--- config.mk ---
export PLATFORM = ihp-sg13g2
export DESIGN_NAME = lzs_src_unpack
export DESIGN_NICKNAME = d
export VERILOG_FILES = /design/src/rtl/lzs_src_unpack_pkg.sv /design/src/rtl/lzs_byte_shifter.sv /design/src/rtl/lzs_src_unpack.sv
export SDC_FILE = /design/constraint.sdc
export NUM_CORES = 1
export LEC_CHECK = 0
export BUFFER_PORTS_ARGS = -buffer_cell sg13g2_buf_2
export CAP_MARGIN = 20
export CORE_UTILIZATION = 45
export DETAILED_ROUTE_END_ITERATION = 10
export PLACE_DENSITY_LB_ADDON = 0.15
export SLEW_MARGIN = 20
export SYNTH_ARGS = -nofsm -noshare
export SYNTH_HDL_FRONTEND = slang
export SYNTH_HIERARCHICAL = 1
export SYNTH_SLANG_ARGS = --single-unit
--- constraint.sdc ---
create_clock -name clk -period 2.7 [get_ports clk]
set_input_delay 0 -clock clk [delete_from_list [all_inputs] [get_ports clk]]
set_output_delay 0 -clock clk [all_outputs]
set_load 0.005 [all_outputs]
--- src/rtl/lzs_src_unpack_pkg.sv ---
// rtl/lzs_src_unpack_pkg.sv - shared state encoding and word geometry for the LZS source unpacker
package lzs_src_unpack_pkg;

  typedef enum logic [1:0] {
    IDLE  = 2'd0,
    RUN   = 2'd1,
    DRAIN = 2'd2,
    DONE  = 2'd3
  } state_e;

  localparam int WORD_BYTES = 8;
  localparam int NB_W       = 4;

endpackage

--- src/rtl/lzs_byte_shifter.sv ---
// rtl/lzs_byte_shifter.sv - 64-bit word to byte shifter with a one-word prefetch slot
module lzs_byte_shifter
  import lzs_src_unpack_pkg::*;
(
  input  logic            clk,
  input  logic            rst,
  input  logic            en_i,
  input  logic            clr_i,
  input  logic            accept_i,
  input  logic            load_i,
  input  logic [63:0]     word_i,
  output logic [7:0]      byte_o,
  output logic [NB_W-1:0] nb_o,
  output logic [NB_W-1:0] nb_next_o,
  output logic            pf_v_next_o
);

  logic [63:0]     sh_q, sh_d;
  logic [63:0]     pf_q, pf_d;
  logic [NB_W-1:0] nb_q, nb_d;
  logic            pf_v_q, pf_v_d;

  always_comb begin
    sh_d   = sh_q;
    nb_d   = nb_q;
    pf_d   = pf_q;
    pf_v_d = pf_v_q;
    if (accept_i) begin
      sh_d = sh_q >> 8;
      nb_d = nb_q - NB_W'(1);
    end
    // A returning word goes straight to sh when sh empties this cycle, so words abut without a bubble.
    if (load_i) begin
      if (nb_d == '0) begin
        sh_d = word_i;
        nb_d = NB_W'(WORD_BYTES);
      end else begin
        pf_d   = word_i;
        pf_v_d = 1'b1;
      end
    end else if (nb_d == '0 && pf_v_q) begin
      sh_d   = pf_q;
      nb_d   = NB_W'(WORD_BYTES);
      pf_v_d = 1'b0;
    end
    if (clr_i) begin
      nb_d   = '0;
      pf_v_d = 1'b0;
    end
  end

  always_ff @(posedge clk) begin
    if (rst) begin
      sh_q   <= '0;
      pf_q   <= '0;
      nb_q   <= '0;
      pf_v_q <= 1'b0;
    end else if (en_i) begin
      sh_q   <= sh_d;
      pf_q   <= pf_d;
      nb_q   <= nb_d;
      pf_v_q <= pf_v_d;
    end
  end

  assign byte_o      = sh_q[7:0];
  assign nb_o        = nb_q;
  assign nb_next_o   = nb_d;
  assign pf_v_next_o = pf_v_d;

endmodule

--- src/rtl/lzs_src_unpack.sv ---
// rtl/lzs_src_unpack.sv - pops 64-bit source words and streams them out as trimmed little-endian bytes
module lzs_src_unpack
  import lzs_src_unpack_pkg::*;
#(
  parameter int LZF_WIDTH = 20
) (
  input  logic                 clk,
  input  logic                 rst,
  input  logic                 ce,
  input  logic [LZF_WIDTH-1:0] fi_cnt,
  input  logic                 src_empty,
  input  logic [63:0]          fi,
  input  logic                 m_last,
  output logic                 m_src_getn,
  output logic [7:0]           byte_o,
  output logic                 byte_valid,
  input  logic                 byte_ready,
  output logic                 byte_last,
  output logic                 done,
  output logic                 err
);

  state_e               state_q;
  logic [LZF_WIDTH-1:0] remain_q, remain_d;
  logic                 pend_q, done_q, err_q;

  logic [NB_W-1:0]      nb, nb_next;
  logic                 pf_v_next;
  logic                 run, drain, accept, ret, ret_mark, ret_data;
  logic                 to_drain, held_ok, pop;

  assign run      = (state_q == RUN);
  assign drain    = (state_q == DRAIN);
  assign accept   = ce && byte_valid && byte_ready;
  assign ret      = ce && pend_q;
  assign ret_mark = ret && m_last;
  assign ret_data = ret && !m_last && run && !err_q;

  assign remain_d = (accept && remain_q != '0) ? remain_q - LZF_WIDTH'(1) : remain_q;
  assign to_drain = run && !err_q && !ret_mark && (remain_d == '0);
  // Only fetch another data word while the stream still needs bytes beyond what sh will hold.
  assign held_ok  = remain_d > {{(LZF_WIDTH-NB_W){1'b0}}, nb_next};
  assign pop      = ce && !src_empty && !pend_q && !pf_v_next &&
                    ((run && !err_q && held_ok) || drain);

  lzs_byte_shifter u_shifter (
    .clk         (clk),
    .rst         (rst),
    .en_i        (ce),
    .clr_i       (to_drain),
    .accept_i    (accept),
    .load_i      (ret_data),
    .word_i      (fi),
    .byte_o      (byte_o),
    .nb_o        (nb),
    .nb_next_o   (nb_next),
    .pf_v_next_o (pf_v_next)
  );

  always_ff @(posedge clk) begin
    if (rst) begin
      state_q  <= IDLE;
      remain_q <= '0;
      pend_q   <= 1'b0;
      done_q   <= 1'b0;
      err_q    <= 1'b0;
    end else begin
      done_q <= 1'b0;
      if (ce) begin
        pend_q <= pop;
        unique case (state_q)
          IDLE: begin
            remain_q <= fi_cnt;
            state_q  <= RUN;
          end
          RUN: begin
            remain_q <= remain_d;
            if (ret_mark) err_q <= 1'b1;
            // An early marker lets the held bytes flush before finishing.
            if ((ret_mark || err_q) && nb_next == '0) begin
              done_q  <= 1'b1;
              state_q <= DONE;
            end else if (to_drain) begin
              state_q <= DRAIN;
            end
          end
          DRAIN: begin
            if (ret_mark) begin
              done_q  <= 1'b1;
              state_q <= DONE;
            end
          end
          default: ;
        endcase
      end
    end
  end

  assign m_src_getn = !pop;
  assign byte_valid = run && (nb != '0);
  assign byte_last  = byte_valid &&
                      ((remain_q == LZF_WIDTH'(1)) || (err_q && nb == NB_W'(1)));
  assign done       = done_q;
  assign err        = err_q;

endmodule

Yosys cells after proc, flatten, opt, wreduce, memory -nomap -nowiden:

Cells that the tools add are included.

* flip-flop bits (word level): 158
* input bits: 90
* output and inout port bits: 13
* word-level logic and storage cells: 86

* $add $sub $neg: 2
* magnitude comparators: 1
* eq/ne operators: 6
* muxes and demuxes: 22
* bitwise operators: 2
* reductions and logical operators: 44

Operator list (count)
* $mux W64: 4
* $pmux W20 S2: 1
* $logic_and A1 B1 Y1: 21
* $eq A20 B1 Y1 const B: 1
* $gt A20 B4 Y1: 1
* $logic_not A20 Y1: 1
* $mux W20: 1
* $mux W4: 5
* $reduce_bool A20 Y1: 1
* $sub A20 B1 Y20 const B: 1
* $logic_not A4 Y1: 2
* $logic_not A1 Y1: 7
* $mux W1: 6
* $mux W2: 3
* $pmux W2 S3: 1
* $reduce_and A3 Y1: 2
* $eq A4 B1 Y1 const B: 1
* $reduce_and A4 Y1: 1
* $reduce_bool A4 Y1: 1
* $sub A4 B1 Y4 const B: 1
* $logic_or A1 B1 Y1: 3
* $ne A3 B1 Y1 const B: 1
* $reduce_bool A3 Y1: 1
* $eq A2 B1 Y1 const B: 1
* 8 further kinds: 9

Longest topological paths before layout:

Gate-level depths: netlist of the first run.

* depth in word-level cells: 15
* gate-level depth with buffers: 19
* depth with buffers taken out: 16

By module:

Netlist of the first run, hierarchy kept.

By module, submodules not included
* lzs_byte_shifter: times used 1, cells each 901, area each 13395.4 sq um, sequential area each 6515.5 sq um
* lzs_src_unpack: times used 1, cells each 274, area each 3532.3 sq um, sequential area each 1224.7 sq um

Worst setup path before layout of the first run:

OpenSTA, ideal clock, no wires.

* path type: reg-to-reg
* start: register remain_q[2]
* end: register pend_q
* setup time: 121 ps
* arrival: 2212 ps
* required time: 2579 ps
* path slack: 367 ps
* cell stages (with the launch flop): 18
* clock period less this slack: 2333 ps
* cell sequence: dfrbpq_1 -> buf_4 -> or4_1 -> or4_1 -> o21ai_1 -> buf_4 -> o21ai_1 -> nand4_1 -> nor2_2 -> buf_1 -> nor2_1 -> nor2_1 -> o21ai_1 -> and4_1 -> nand3_1 -> a221oi_1 -> nor3_1 -> nand2b_1

* longest elaborated chain between the ends: 10

Ends and longest elaborated chain
* from (decl): RTL line lzs_src_unpack.sv:24 `logic [LZF_WIDTH-1:0] remain_q, remain_d;`
* from (signal assigned): RTL line lzs_src_unpack.sv:73 `remain_q <= fi_cnt;`
* from (signal assigned): RTL line lzs_src_unpack.sv:77 `remain_q <= remain_d;`
* branches (longest 2 deep; another with $sub A20 B1 Y20)
* $mux W20 *: RTL line lzs_src_unpack.sv:39 `assign remain_d = (accept && remain_q != '0) ? remain_q - LZF_WIDTH'(1) : remain_q;`
* $logic_not A20 Y1 *: RTL line lzs_src_unpack.sv:40 `assign to_drain = run && !err_q && !ret_mark && (remain_d == '0);`
* $logic_and A1 B1 Y1 *: RTL line lzs_src_unpack.sv:40
* named net to_drain: RTL line lzs_src_unpack.sv:30 `logic to_drain, held_ok, pop;`
* $mux W4 *: RTL line lzs_byte_shifter.sv:46 `if (clr_i) begin`
* named net nb_next[1]: RTL line lzs_src_unpack.sv:27 `logic [NB_W-1:0] nb, nb_next;`
* $gt A20 B4 Y1 *: RTL line lzs_src_unpack.sv:42 `assign held_ok = remain_d > {{(LZF_WIDTH-NB_W){1'b0}}, nb_next};`
* $logic_and A1 B1 Y1 *: RTL line lzs_src_unpack.sv:44 `((run && !err_q && held_ok) || drain);`
* $logic_or A1 B1 Y1 *: RTL line lzs_src_unpack.sv:44
* $logic_and A1 B1 Y1 *: RTL line lzs_src_unpack.sv:43 `assign pop = ce && !src_empty && !pend_q && !pf_v_next &&`
* to (signal assigned): RTL line lzs_src_unpack.sv:70 `pend_q <= pop;`
* to (decl): RTL line lzs_src_unpack.sv:25 `logic pend_q, done_q, err_q;`

Mark *: on every way through the listed nets, which the timed path passes.
A chain may end at the register's enable or synchronous reset.

Worst setup path after layout of the first run:

* start: register remain_q[4]
* end: output m_src_getn

* longest elaborated chain between the ends: 11

Ends and longest elaborated chain
* branches (longest 2 deep; another with $sub A20 B1 Y20)
* $mux W20 *: RTL line lzs_src_unpack.sv:39
* $logic_not A20 Y1 *: RTL line lzs_src_unpack.sv:40
* $logic_and A1 B1 Y1 *: RTL line lzs_src_unpack.sv:40
* named net to_drain: RTL line lzs_src_unpack.sv:30
* $mux W4 *: RTL line lzs_byte_shifter.sv:46
* named net nb_next[1]: RTL line lzs_src_unpack.sv:27
* $gt A20 B4 Y1 *: RTL line lzs_src_unpack.sv:42
* $logic_and A1 B1 Y1 *: RTL line lzs_src_unpack.sv:44
* $logic_or A1 B1 Y1 *: RTL line lzs_src_unpack.sv:44
* $logic_and A1 B1 Y1 *: RTL line lzs_src_unpack.sv:43
* $logic_not A1 Y1 *: RTL line lzs_src_unpack.sv:99 `assign m_src_getn = !pop;`
* to (decl): RTL line lzs_src_unpack.sv:14 `output logic m_src_getn,`

Marks and branches as above.

==> summary.txt, run 1 <==
worst reg-to-reg setup slack -> 0.34 ns
Final ANT Viol Nets -> 0
Placement Setup Slack -> 0.1661 ns
peak supply drop -> 7.047 mV
worst skew pair latency -> 0.37 ns
Yosys cell types -> 36
clk slew on worst S/H paths -> 0.03 ns
pwr/cell area -> 279.2 nW/um2
Post-Route WL -> 36360 um
Hold Crit Endpoint -> remain_q[19]
initial antenna violation count -> 0
H-tree depth -> 5
Yosys reg bits -> 158
Core Area -> 36560 um2
final setup fails -> 0
Area Growth Syn to Fin -> 30.09%
R2R depth -> 17
final slew viol count -> 0
DR vias/cell -> 5.604
CTS max path bufs -> 3
crit path DAT -> 2.63 ns
Final nets -> 1708
# DRC -> 0
pins over their fanout limit -> 1
Slew HR -> 0.8420
Tmin final -> 2.626 ns
period utilization -> 0.9728
Slew @ Worst Pin -> 0.3961 ns
Die H -> 229.0 um
Worst Setup Path Type -> flop to output port
total global-route track usage -> 0.09198
CTS tree -> done
outcome -> complete, but fails checks
Seq/Total Area, Yosys -> 0.4573
CTS root buf -> buf_8
Hold Slack -> 0.04296 ns
Worst Path Required -> 2.70 ns
FF-to-FF End -> pend_q
Metal3 Routed Length -> 16470 um
min-delay src -> rst
Metal2 Wirelength -> 19070 um
Setup Skew -> 0.006551 ns
Setup crit end kind -> output port
DR WL Metal4 -> 823 um
Max Clk Rate -> 380.7 MHz
hpwl dp -> 27140 um
io pins -> 103
CTS Buf Count -> 49
RSZ-0062 raised after global routing -> yes
Worst Setup Start Kind -> flop
largest net degree at the start of global routing -> 17
max-cap violations -> 0
via count -> 9067
Diodes inserted -> 0
Avg Inst Size Synth -> 14.41 um2
vias in the first global route -> 9256
worst-path maximum fanout -> 5
total grt overflow -> 0
die width -> 229.0 um
Leak -> 1024 nW
Hold Path Class -> primary input to flop
DRT Pass-1 Iters -> 5
share of layout cells above drive strength 1 -> 0.1131
TritonCTS Sinks -> 158
row count -> 50
RePlAce Congestion -> 0.5014
Post-Syn Area -> 16930 um2
Post-synth top flop -> dfrbpq_1
Syn Inst Count -> 1175
TAP cells -> 0
first-pass GRT wire length -> 57530 um
Hold Vio Cnt, Final -> 0
worst hold path depth -> 3
die area -> 52430 um2
IO buf count -> 102
Detailed Route Iter0 Violations -> 406
routed len/inst -> 22.47 um
Yosys Warn Count -> 4
PnR worst setup slack -> 0.07357 ns
R2R Path Start -> remain_q[4]
Initial Util -> 0.4631
violated checks -> fanout limit
[layout make-up]
cell class / count / area, um2
clock inverters: 2 / 10.89
repair buffers: 341 / 3504
tie cells: 158 / 1147
clock buffers: 49 / 1504
flip-flops and latches: 158 / 7747
inverters: 85 / 462.7
multi-input cells: 825 / 7650
fillers: 2026 / 14540
[worst max-delay path, stage by stage (launching register included)]
cell	delay, ns
dfrbpq_1	0.20
or4_1	0.22
or4_1	0.19
o21ai_1	0.19
o21ai_1	0.10
nand4_1	0.06
buf_2	0.09
nor2_2	0.05
buf_2	0.10
nor2_2	0.09
buf_1	0.09
nand3b_1	0.07
and4_1	0.20
nand3_1	0.10
a221oi_1	0.24
nor2_1	0.09
a21oi_2	0.08
buf_2	0.09
[registers in the layout (all words and copies together) (netlist names)]
signal,cells
u_shifter/pf_v_q,1
done,1
err,1
pend_q,1
u_shifter/pf_q,64
u_shifter/sh_q,64
state_q,2
u_shifter/nb_o,4
remain_q,20
[cells by family (layout without fill, tap and decap cells)]
| logic type | after synthesis | after routing | synth area share |
|---|---|---|---|
| and+or+nand+nor | 471 | 471 | 0.2391 |
| AOI/OAI and AO/OA | 343 | 343 | 0.1986 |
| buffers and inverters | 190 | 477 | 0.09282 |
| DFF | 158 | 158 | 0.4573 |
| muxes | 9 | 9 | 0.009647 |
| other | 2 | 158 | 0.0008575 |
| xor gates and xnor gates | 2 | 2 | 0.001715 |
[cell usage after synthesis, types with 5 or more instances]
library cell | number | area (um2)
o21ai_1 | 147 | 1334
nand2b_1 | 15 | 136.1
buf_4 | 7 | 101.6
nor3_1 | 12 | 108.9
nor2b_1 | 15 | 136.1
buf_8 | 16 | 377.4
and3_1 | 59 | 749.3
mux2_1 | 9 | 163.3
buf_2 | 19 | 172.4
or2_1 | 14 | 127.0
inv_1 | 85 | 462.7
a22oi_1 | 66 | 716.0
buf_1 | 63 | 457.2
nand2_1 | 266 | 1931
nand4_1 | 6 | 65.32
a21o_1 | 5 | 63.50
a221oi_1 | 20 | 290.3
dfrbpq_1 | 158 | 7740
and2_1 | 6 | 54.43
nand3_1 | 16 | 145.2
nor4_1 | 5 | 54.43
a21oi_1 | 104 | 943.5
nor2_1 | 39 | 283.0
[report_power, final]
group,internal [W],switching (W),total [W]
sequential,0.00322,0.0000199,0.00324
combinational,0.000168,0.000188,0.000357
clock,0.00176,0.000798,0.00256
[per-layer routing]
metal,global-route usage,share of wire,up-vias
Metal1,-,-,4837
Metal2,0.2201,0.52,4065
Metal3,0.1523,0.45,165
Metal4,0.001835,0.023,0
Metal5,0,0,-
[what timing repair did]
item,in CTS,in global routing
gates cloned,0,0
resized for setup,5,8
hold buffers,87,0
endpoints found under the hold margin,149,0
setup endpoints to repair,1,1
setup buffers,11,9
pin swaps,6,9
[worst max-delay path by stage]
stage | startpoint | endpoint | slack, ns | depth (start not counted)
global route | remain_q[8] | m_src_getn | -0.1 | 17
floorplan | remain_q[2] | pend_q | 0.37 | 17
global placement | remain_q[3] | pend_q | 0.29 | 16
detailed placement | remain_q[3] | pend_q | 0.17 | 15
CTS | remain_q[11] | m_src_getn | 0.004 | 17
finish | remain_q[4] | m_src_getn | 0.07 | 17
[cell usage in the layout (no fill, tap or decap), drive strengths merged]
cell type / netlist / layout
xnor2: 1 / 1
nand2: 267 / 267
dfrbpq: 158 / 158
a22oi: 66 / 66
mux2: 9 / 9
a21o: 5 / 5
nor2b: 15 / 15
nor2: 40 / 40
and4: 1 / 1
nor4: 6 / 6
o21ai: 147 / 147
nand3b: 2 / 2
tiehi: 2 / 158
buf: 105 / 303
or2: 14 / 14
a21oi: 105 / 105
nor3: 16 / 16
and2: 6 / 6
dlygate4sd3: 0 / 87
a221oi: 20 / 20
xor2: 1 / 1
or4: 3 / 3
nand4: 6 / 6
or3: 4 / 4
and3: 59 / 59
nand2b: 16 / 16
inv: 85 / 87
nand3: 16 / 16
[per-stage QoR]
step           setup TNS, ns  cell area [um2]  power (W)  std cells    util
5_1_grt             -0.09797            22030   0.006328       1618  0.6024
6_report                   0            22030   0.006149       1618  0.6024
3_5_place_dp               0            18890   0.003526       1460  0.5166
3_3_place_gp               0            18890   0.003524       1460  0.5166
2_1_floorplan              0            18060   0.003425       1331       -
4_1_cts                    0            21940   0.006172       1609  0.6001
Note: power is estimated with default switching activity, not from simulation.
==> run 2, diff against run 1 <==
Settings changed: REMOVE_ABC_BUFFERS set to 1.
==> run 2 against run 1 <==
Compared with the run above: sequential cell count did not move; largest cell class unchanged; critical path type unchanged; clock skew is 0.0012 ns lower; the flow still finishes with violations (fanout limit); cell count unchanged; maximum frequency up 3.8%; global-route usage up 0.12 points; critical path depth decreased by 1.
==> summary.txt, run 2 (synthesis gave the netlist of run 1 again) <==
clk slew on worst S/H paths -> 0.03 ns
worst-path maximum fanout -> 5
Initial Util -> 0.4631
# DRC -> 0
Worst Setup Path Type -> flop to output port
Slew HR -> 0.7798
routed len/inst -> 22.70 um
CTS max path bufs -> 3
Die H -> 229.0 um
CTS Buf Count -> 49
Tmin final -> 2.530 ns
die area -> 52430 um2
pwr/cell area -> 280.5 nW/um2
final instance area -> 22010 um2
io pins -> 103
DRT Pass-1 Iters -> 4
total grt overflow -> 0
Area Growth Syn to Fin -> 30.00%
Multi-input gate area -> 7662 um2
Slew @ Worst Pin -> 0.5522 ns
Setup crit end kind -> output port
Hold Slack -> 0.02071 ns
first-pass GRT wire length -> 58460 um
hpwl dp -> 27280 um
CP Cell Sequence -> or4_1 > or4_1 > o21ai_1 > or3_1 > nand4_1 > nor2_2 > inv_2 > o21ai_1 > nor2_2 > buf_2 > and2_1 > a221oi_1 > a21oi_1 > nor2b_2 > a21oi_1 > buf_2
die width -> 229.0 um
vias in the first global route -> 9303
period utilization -> 0.9370
crit path DAT -> 2.53 ns
Max Clk Rate -> 395.3 MHz
max-cap violations -> 0
Placement Setup Slack -> 0.1955 ns
H-tree depth -> 5
TritonCTS Sinks -> 158
Diodes inserted -> 0
TAP cells -> 0
CP peak stage delay -> 0.24 ns
Core Area -> 36560 um2
outcome -> complete, but fails checks
IO buf count -> 102
Detailed Route Iter0 Violations -> 668
worst skew pair latency -> 0.37 ns
DR vias/cell -> 5.724
final setup fails -> 0
non-filler instance count after layout -> 1618
row count -> 50
top flop regs -> u_shifter/pf_q x64, u_shifter/sh_q x64, remain_q x20
largest net degree at the start of global routing -> 17
post-route setup TNS -> 0 ns
PnR worst setup slack -> 0.1701 ns
Setup Skew -> 0.005315 ns
total global-route track usage -> 0.09315
critical path's slowest cell -> or4_1
pins over their fanout limit -> 1
final slew viol count -> 0
Leak -> 1029 nW
Post-Route WL -> 36730 um
violated checks -> fanout limit
Hold Path Class -> primary input to flop
CTS tree -> done
share of layout cells above drive strength 1 -> 0.1125
Reg area -> 7742 um2
CTS root buf -> buf_8
initial antenna violation count -> 0
fill cell count -> 2008
Final ANT Viol Nets -> 0
Post-Place Cell Area -> 18920 um2
via count -> 9261
Worst Setup Start Kind -> flop
peak supply drop -> 5.780 mV
Hold Vio Cnt, Final -> 0
most frequent cells in the layout -> nand2_1, tiehi, dfrbpq_1, o21ai_1, buf_1
# placed instances -> 1468
commonest non-fill, non-tap cell in the layout -> nand2_1
Final nets -> 1708
RePlAce Congestion -> 0.5016
Worst Path Required -> 2.70 ns
-- run 2: cell count changes in the layout (fill, tap and decap cells not counted) --
cell / previous run / this run
nor4_2: 3 / 4
or3_2: 0 / 1
nor4_1: 3 / 2
buf_8: 35 / 33
or3_1: 4 / 3
inv_1: 87 / 86
buf_1: 141 / 142
dfrbpq_1: 154 / 157
inv_2: 0 / 1
dfrbpq_2: 4 / 1
buf_4: 1 / 2
-- run 2: final cells by class --
cell class	count	area share
Clock buffer	49	0.06834
Clock inverter	2	0.0004946
Inverter	85	0.02110
Multi-Input combinational cell	825	0.3481
Sequential cell	158	0.3518
Tie cell	158	0.05210
Timing Repair Buffer	341	0.1580
-- run 2: stage by stage --
stage	power, W	util
6_report	0.006174	0.6020
5_1_grt	0.006350	0.6020
4_1_cts	0.006185	0.5986
3_5_place_dp	0.003531	0.5175
3_3_place_gp	0.003530	0.5175
2_1_floorplan	0.003393	-
-- run 2: metal layers --
layer,GRT usage,wire (um)
Metal5,0,0
Metal4,0.0009176,1107
Metal3,0.1439,15870
Metal2,0.2369,19760
-- run 2: critical path: cells and delay by family (launching register included) --
kind | cells | cell delay (ns)
AO/OA/AOI/OAI | 5 | 0.55
buffers and inverters | 3 | 0.27
flip-flops | 1 | 0.19
AND/OR/NAND/NOR | 8 | 1.17
-- run 2: path summary, 6_finish.rpt --
check,start,to,slack (ns),cells after the start
hold reg to reg,u_shifter/pf_q[10],u_shifter/pf_q[10],0.30,2
hold / removal,ce,state_q[1],0.02,4
setup / recovery,remain_q[9],m_src_getn,0.17,16
setup reg to reg,remain_q[9],pend_q,0.49,16
-- run 2: what timing repair did --
item,in CTS,in global routing
endpoints found under the hold margin,153,0
gates resized for setup,3,11
hold buffers,87,0
pin swaps,4,13
setup buffers,3,9
endpoints found under the setup margin,1,1
-- run 2: power by group --
part	switching, W	total (W)	internal (W)
registers	0.0000203	0.00323	0.00321
clock network	0.000818	0.00258	0.00176
logic	0.000192	0.000362	0.000170
total	0.00103	0.00617	0.00514
==> run 3, diff against run 2 <==
Settings changed: GPL_TIMING_DRIVEN set to 0.
==> run 3 against run 2 <==
Compared with the run above: largest power group unchanged; the flow still finishes with violations (fanout limit); clock power barely moved; worst hold slack better by 0.030 ns; sequential share of layout area down 0.56 points; core utilization is 1.1 points higher; register-to-register slack got worse by 0.32 ns; combinational power rose by 6.6%; sequential power is essentially flat; die area unchanged; routed wire length increased by 11%; highest routed layer unchanged; maximum frequency fell by 4.2%; cell count grew 2.2%; largest cell class unchanged; via count increased by 2.1%.
==> summary.txt, run 3 (synthesis gave the netlist of run 1 again) <==
worst skew pair latency -> 0.38 ns
RePlAce Congestion -> 0.5048
pwr/cell area -> 276.6 nW/um2
CP Cell Sequence -> buf_8 > nand2b_2 > buf_2 > nor4_2 > o21ai_1 > buf_2 > buf_8 > or3_1 > nand4_1 > buf_2 > nor2_2 > buf_8 > nor2_2 > nor2_2 > o21ai_1 > and4_2 > nand3_1 > a221oi_1 > nor2_1 > a21oi_2 > buf_2
Post-Place Cell Area -> 18900 um2
worst hold path depth -> 4
TAP cells -> 0
vias in the first global route -> 9405
Detailed Route Iter0 Violations -> 555
Diodes inserted -> 0
Worst Setup Path Type -> flop to output port
Initial Util -> 0.4631
initial antenna violation count -> 0
TritonCTS Sinks -> 158
WP depth -> 21
Final nets -> 1743
routed len/inst -> 24.77 um
Worst Path Required -> 2.70 ns
post-layout util -> 0.6130
share of layout cells above drive strength 1 -> 0.1264
CTS root buf -> buf_8
die area -> 52430 um2
largest net degree at the start of global routing -> 17
outcome -> complete, but fails checks
commonest non-fill, non-tap cell in the layout -> nand2_1
total global-route track usage -> 0.1027
RSZ-0062 raised after global routing -> yes
first-pass GRT wire length -> 62990 um
Tmin final -> 2.641 ns
final slew viol count -> 0
IO buf count -> 102
clk slew on worst S/H paths -> 0.03 ns
Hold Path Class -> primary input to flop
CTS tree -> done
R2R depth -> 14
Setup crit end kind -> output port
Slew @ Worst Pin -> 0.7104 ns
period utilization -> 0.9782
Hold Vio Cnt, Final -> 0
Die H -> 229.0 um
# DRC -> 0
via count -> 9456
row count -> 50
Max Clk Rate -> 378.6 MHz
Buf/Inv on CP -> 7
peak supply drop -> 14.58 mV
Worst Setup Start Kind -> flop
critical path's top delay family -> simple AND/OR/NAND/NOR gates
final setup fails -> 0
total grt overflow -> 0
critical path's most frequent cell -> buf_2
Leak -> 1011 nW
most frequent cells in the layout -> nand2_1, buf_1, tiehi, dfrbpq_1, o21ai_1
crit path DAT -> 2.64 ns
Final ANT Viol Nets -> 0
PnR worst setup slack -> 0.05893 ns
DRT Pass-1 Iters -> 5
critical path's slowest cell -> a221oi_1
io pins -> 103
# placed instances -> 1468
pins over their fanout limit -> 1
non-filler instance count after layout -> 1653
H-tree depth -> 5
die width -> 229.0 um
max-cap violations -> 0
Area Growth Syn to Fin -> 32.37%
worst-path maximum fanout -> 7
hpwl dp -> 29440 um
violated checks -> fanout limit
Setup Skew -> 0.01558 ns
Placement Setup Slack -> -0.6072 ns
CTS Buf Count -> 49
top flop regs -> u_shifter/pf_q x64, u_shifter/sh_q x64, remain_q x20
Slew HR -> 0.7167
final instance area -> 22410 um2
CP peak stage delay -> 0.22 ns
DR vias/cell -> 5.721
Post-Route WL -> 40950 um
Core Area -> 36560 um2
CTS max path bufs -> 3
-- run 3: metrics by stage --
stage               setup TNS, ns  total power [W]  hold slack [ns]
global route              -0.1521         0.006362          0.07974
CTS                             0         0.006194          0.03811
global placement          -965.17         0.003511           0.1760
floorplan                 -476.01         0.003393          0.05272
finish                          0         0.006198          0.05087
detailed placement         -44.96         0.003540           0.1821
-- run 3: cell type report --
cell class	count	area [um2]
clock inverters	2	10.89
clock buffers	49	1504
tie cells	158	1147
multi-input cells	825	7700
flip-flops and latches	158	7757
fillers	1980	14150
inverters	85	471.7
repair buffers	376	3819
-- run 3: power breakdown --
group	total [W]	internal, W	switching (W)
registers	0.00324	0.00322	0.0000200
logic	0.000386	0.000179	0.000207
clock network	0.00258	0.00176	0.000817
-- run 3: worst reg2reg max path, delay by kind of cell, from the launching register on --
family          cells  stage delay, ns
buf+inv             8            1.27
simple gates        3            0.58
flops               1            0.23
compound gates      2            0.17
xor+xnor            1            0.13
-- run 3: routing by layer --
layer,wire length (um),vias up,part of all wire,track usage
Metal5,0,-,0,0
Metal2,21420,4279,0.52,0.2524
Metal4,1525,0,0.037,0.003086
Metal3,18010,255,0.44,0.1640
Metal1,-,4922,-,-
-- run 3: what timing repair did --
action                                  CTS  global route
resized for setup                        33            25
hold buffers                             86             0
setup buffers                            21            29
pin swaps                                12            21
endpoints found under the setup margin  133            27
hold endpoints to repair                151             0
-- run 3: final timing paths --
| path | endpoint | start | slack [ns] |
|---|---|---|---|
| worst min register to register | u_shifter/pf_q[10] | u_shifter/pf_q[10] | 0.29 |
| worst max-delay path | m_src_getn | state_q[0] | 0.06 |
| worst max register to register | u_shifter/sh_q[26] | u_shifter/nb_o[3] | 0.17 |
| worst min-delay path | state_q[1] | ce | 0.05 |
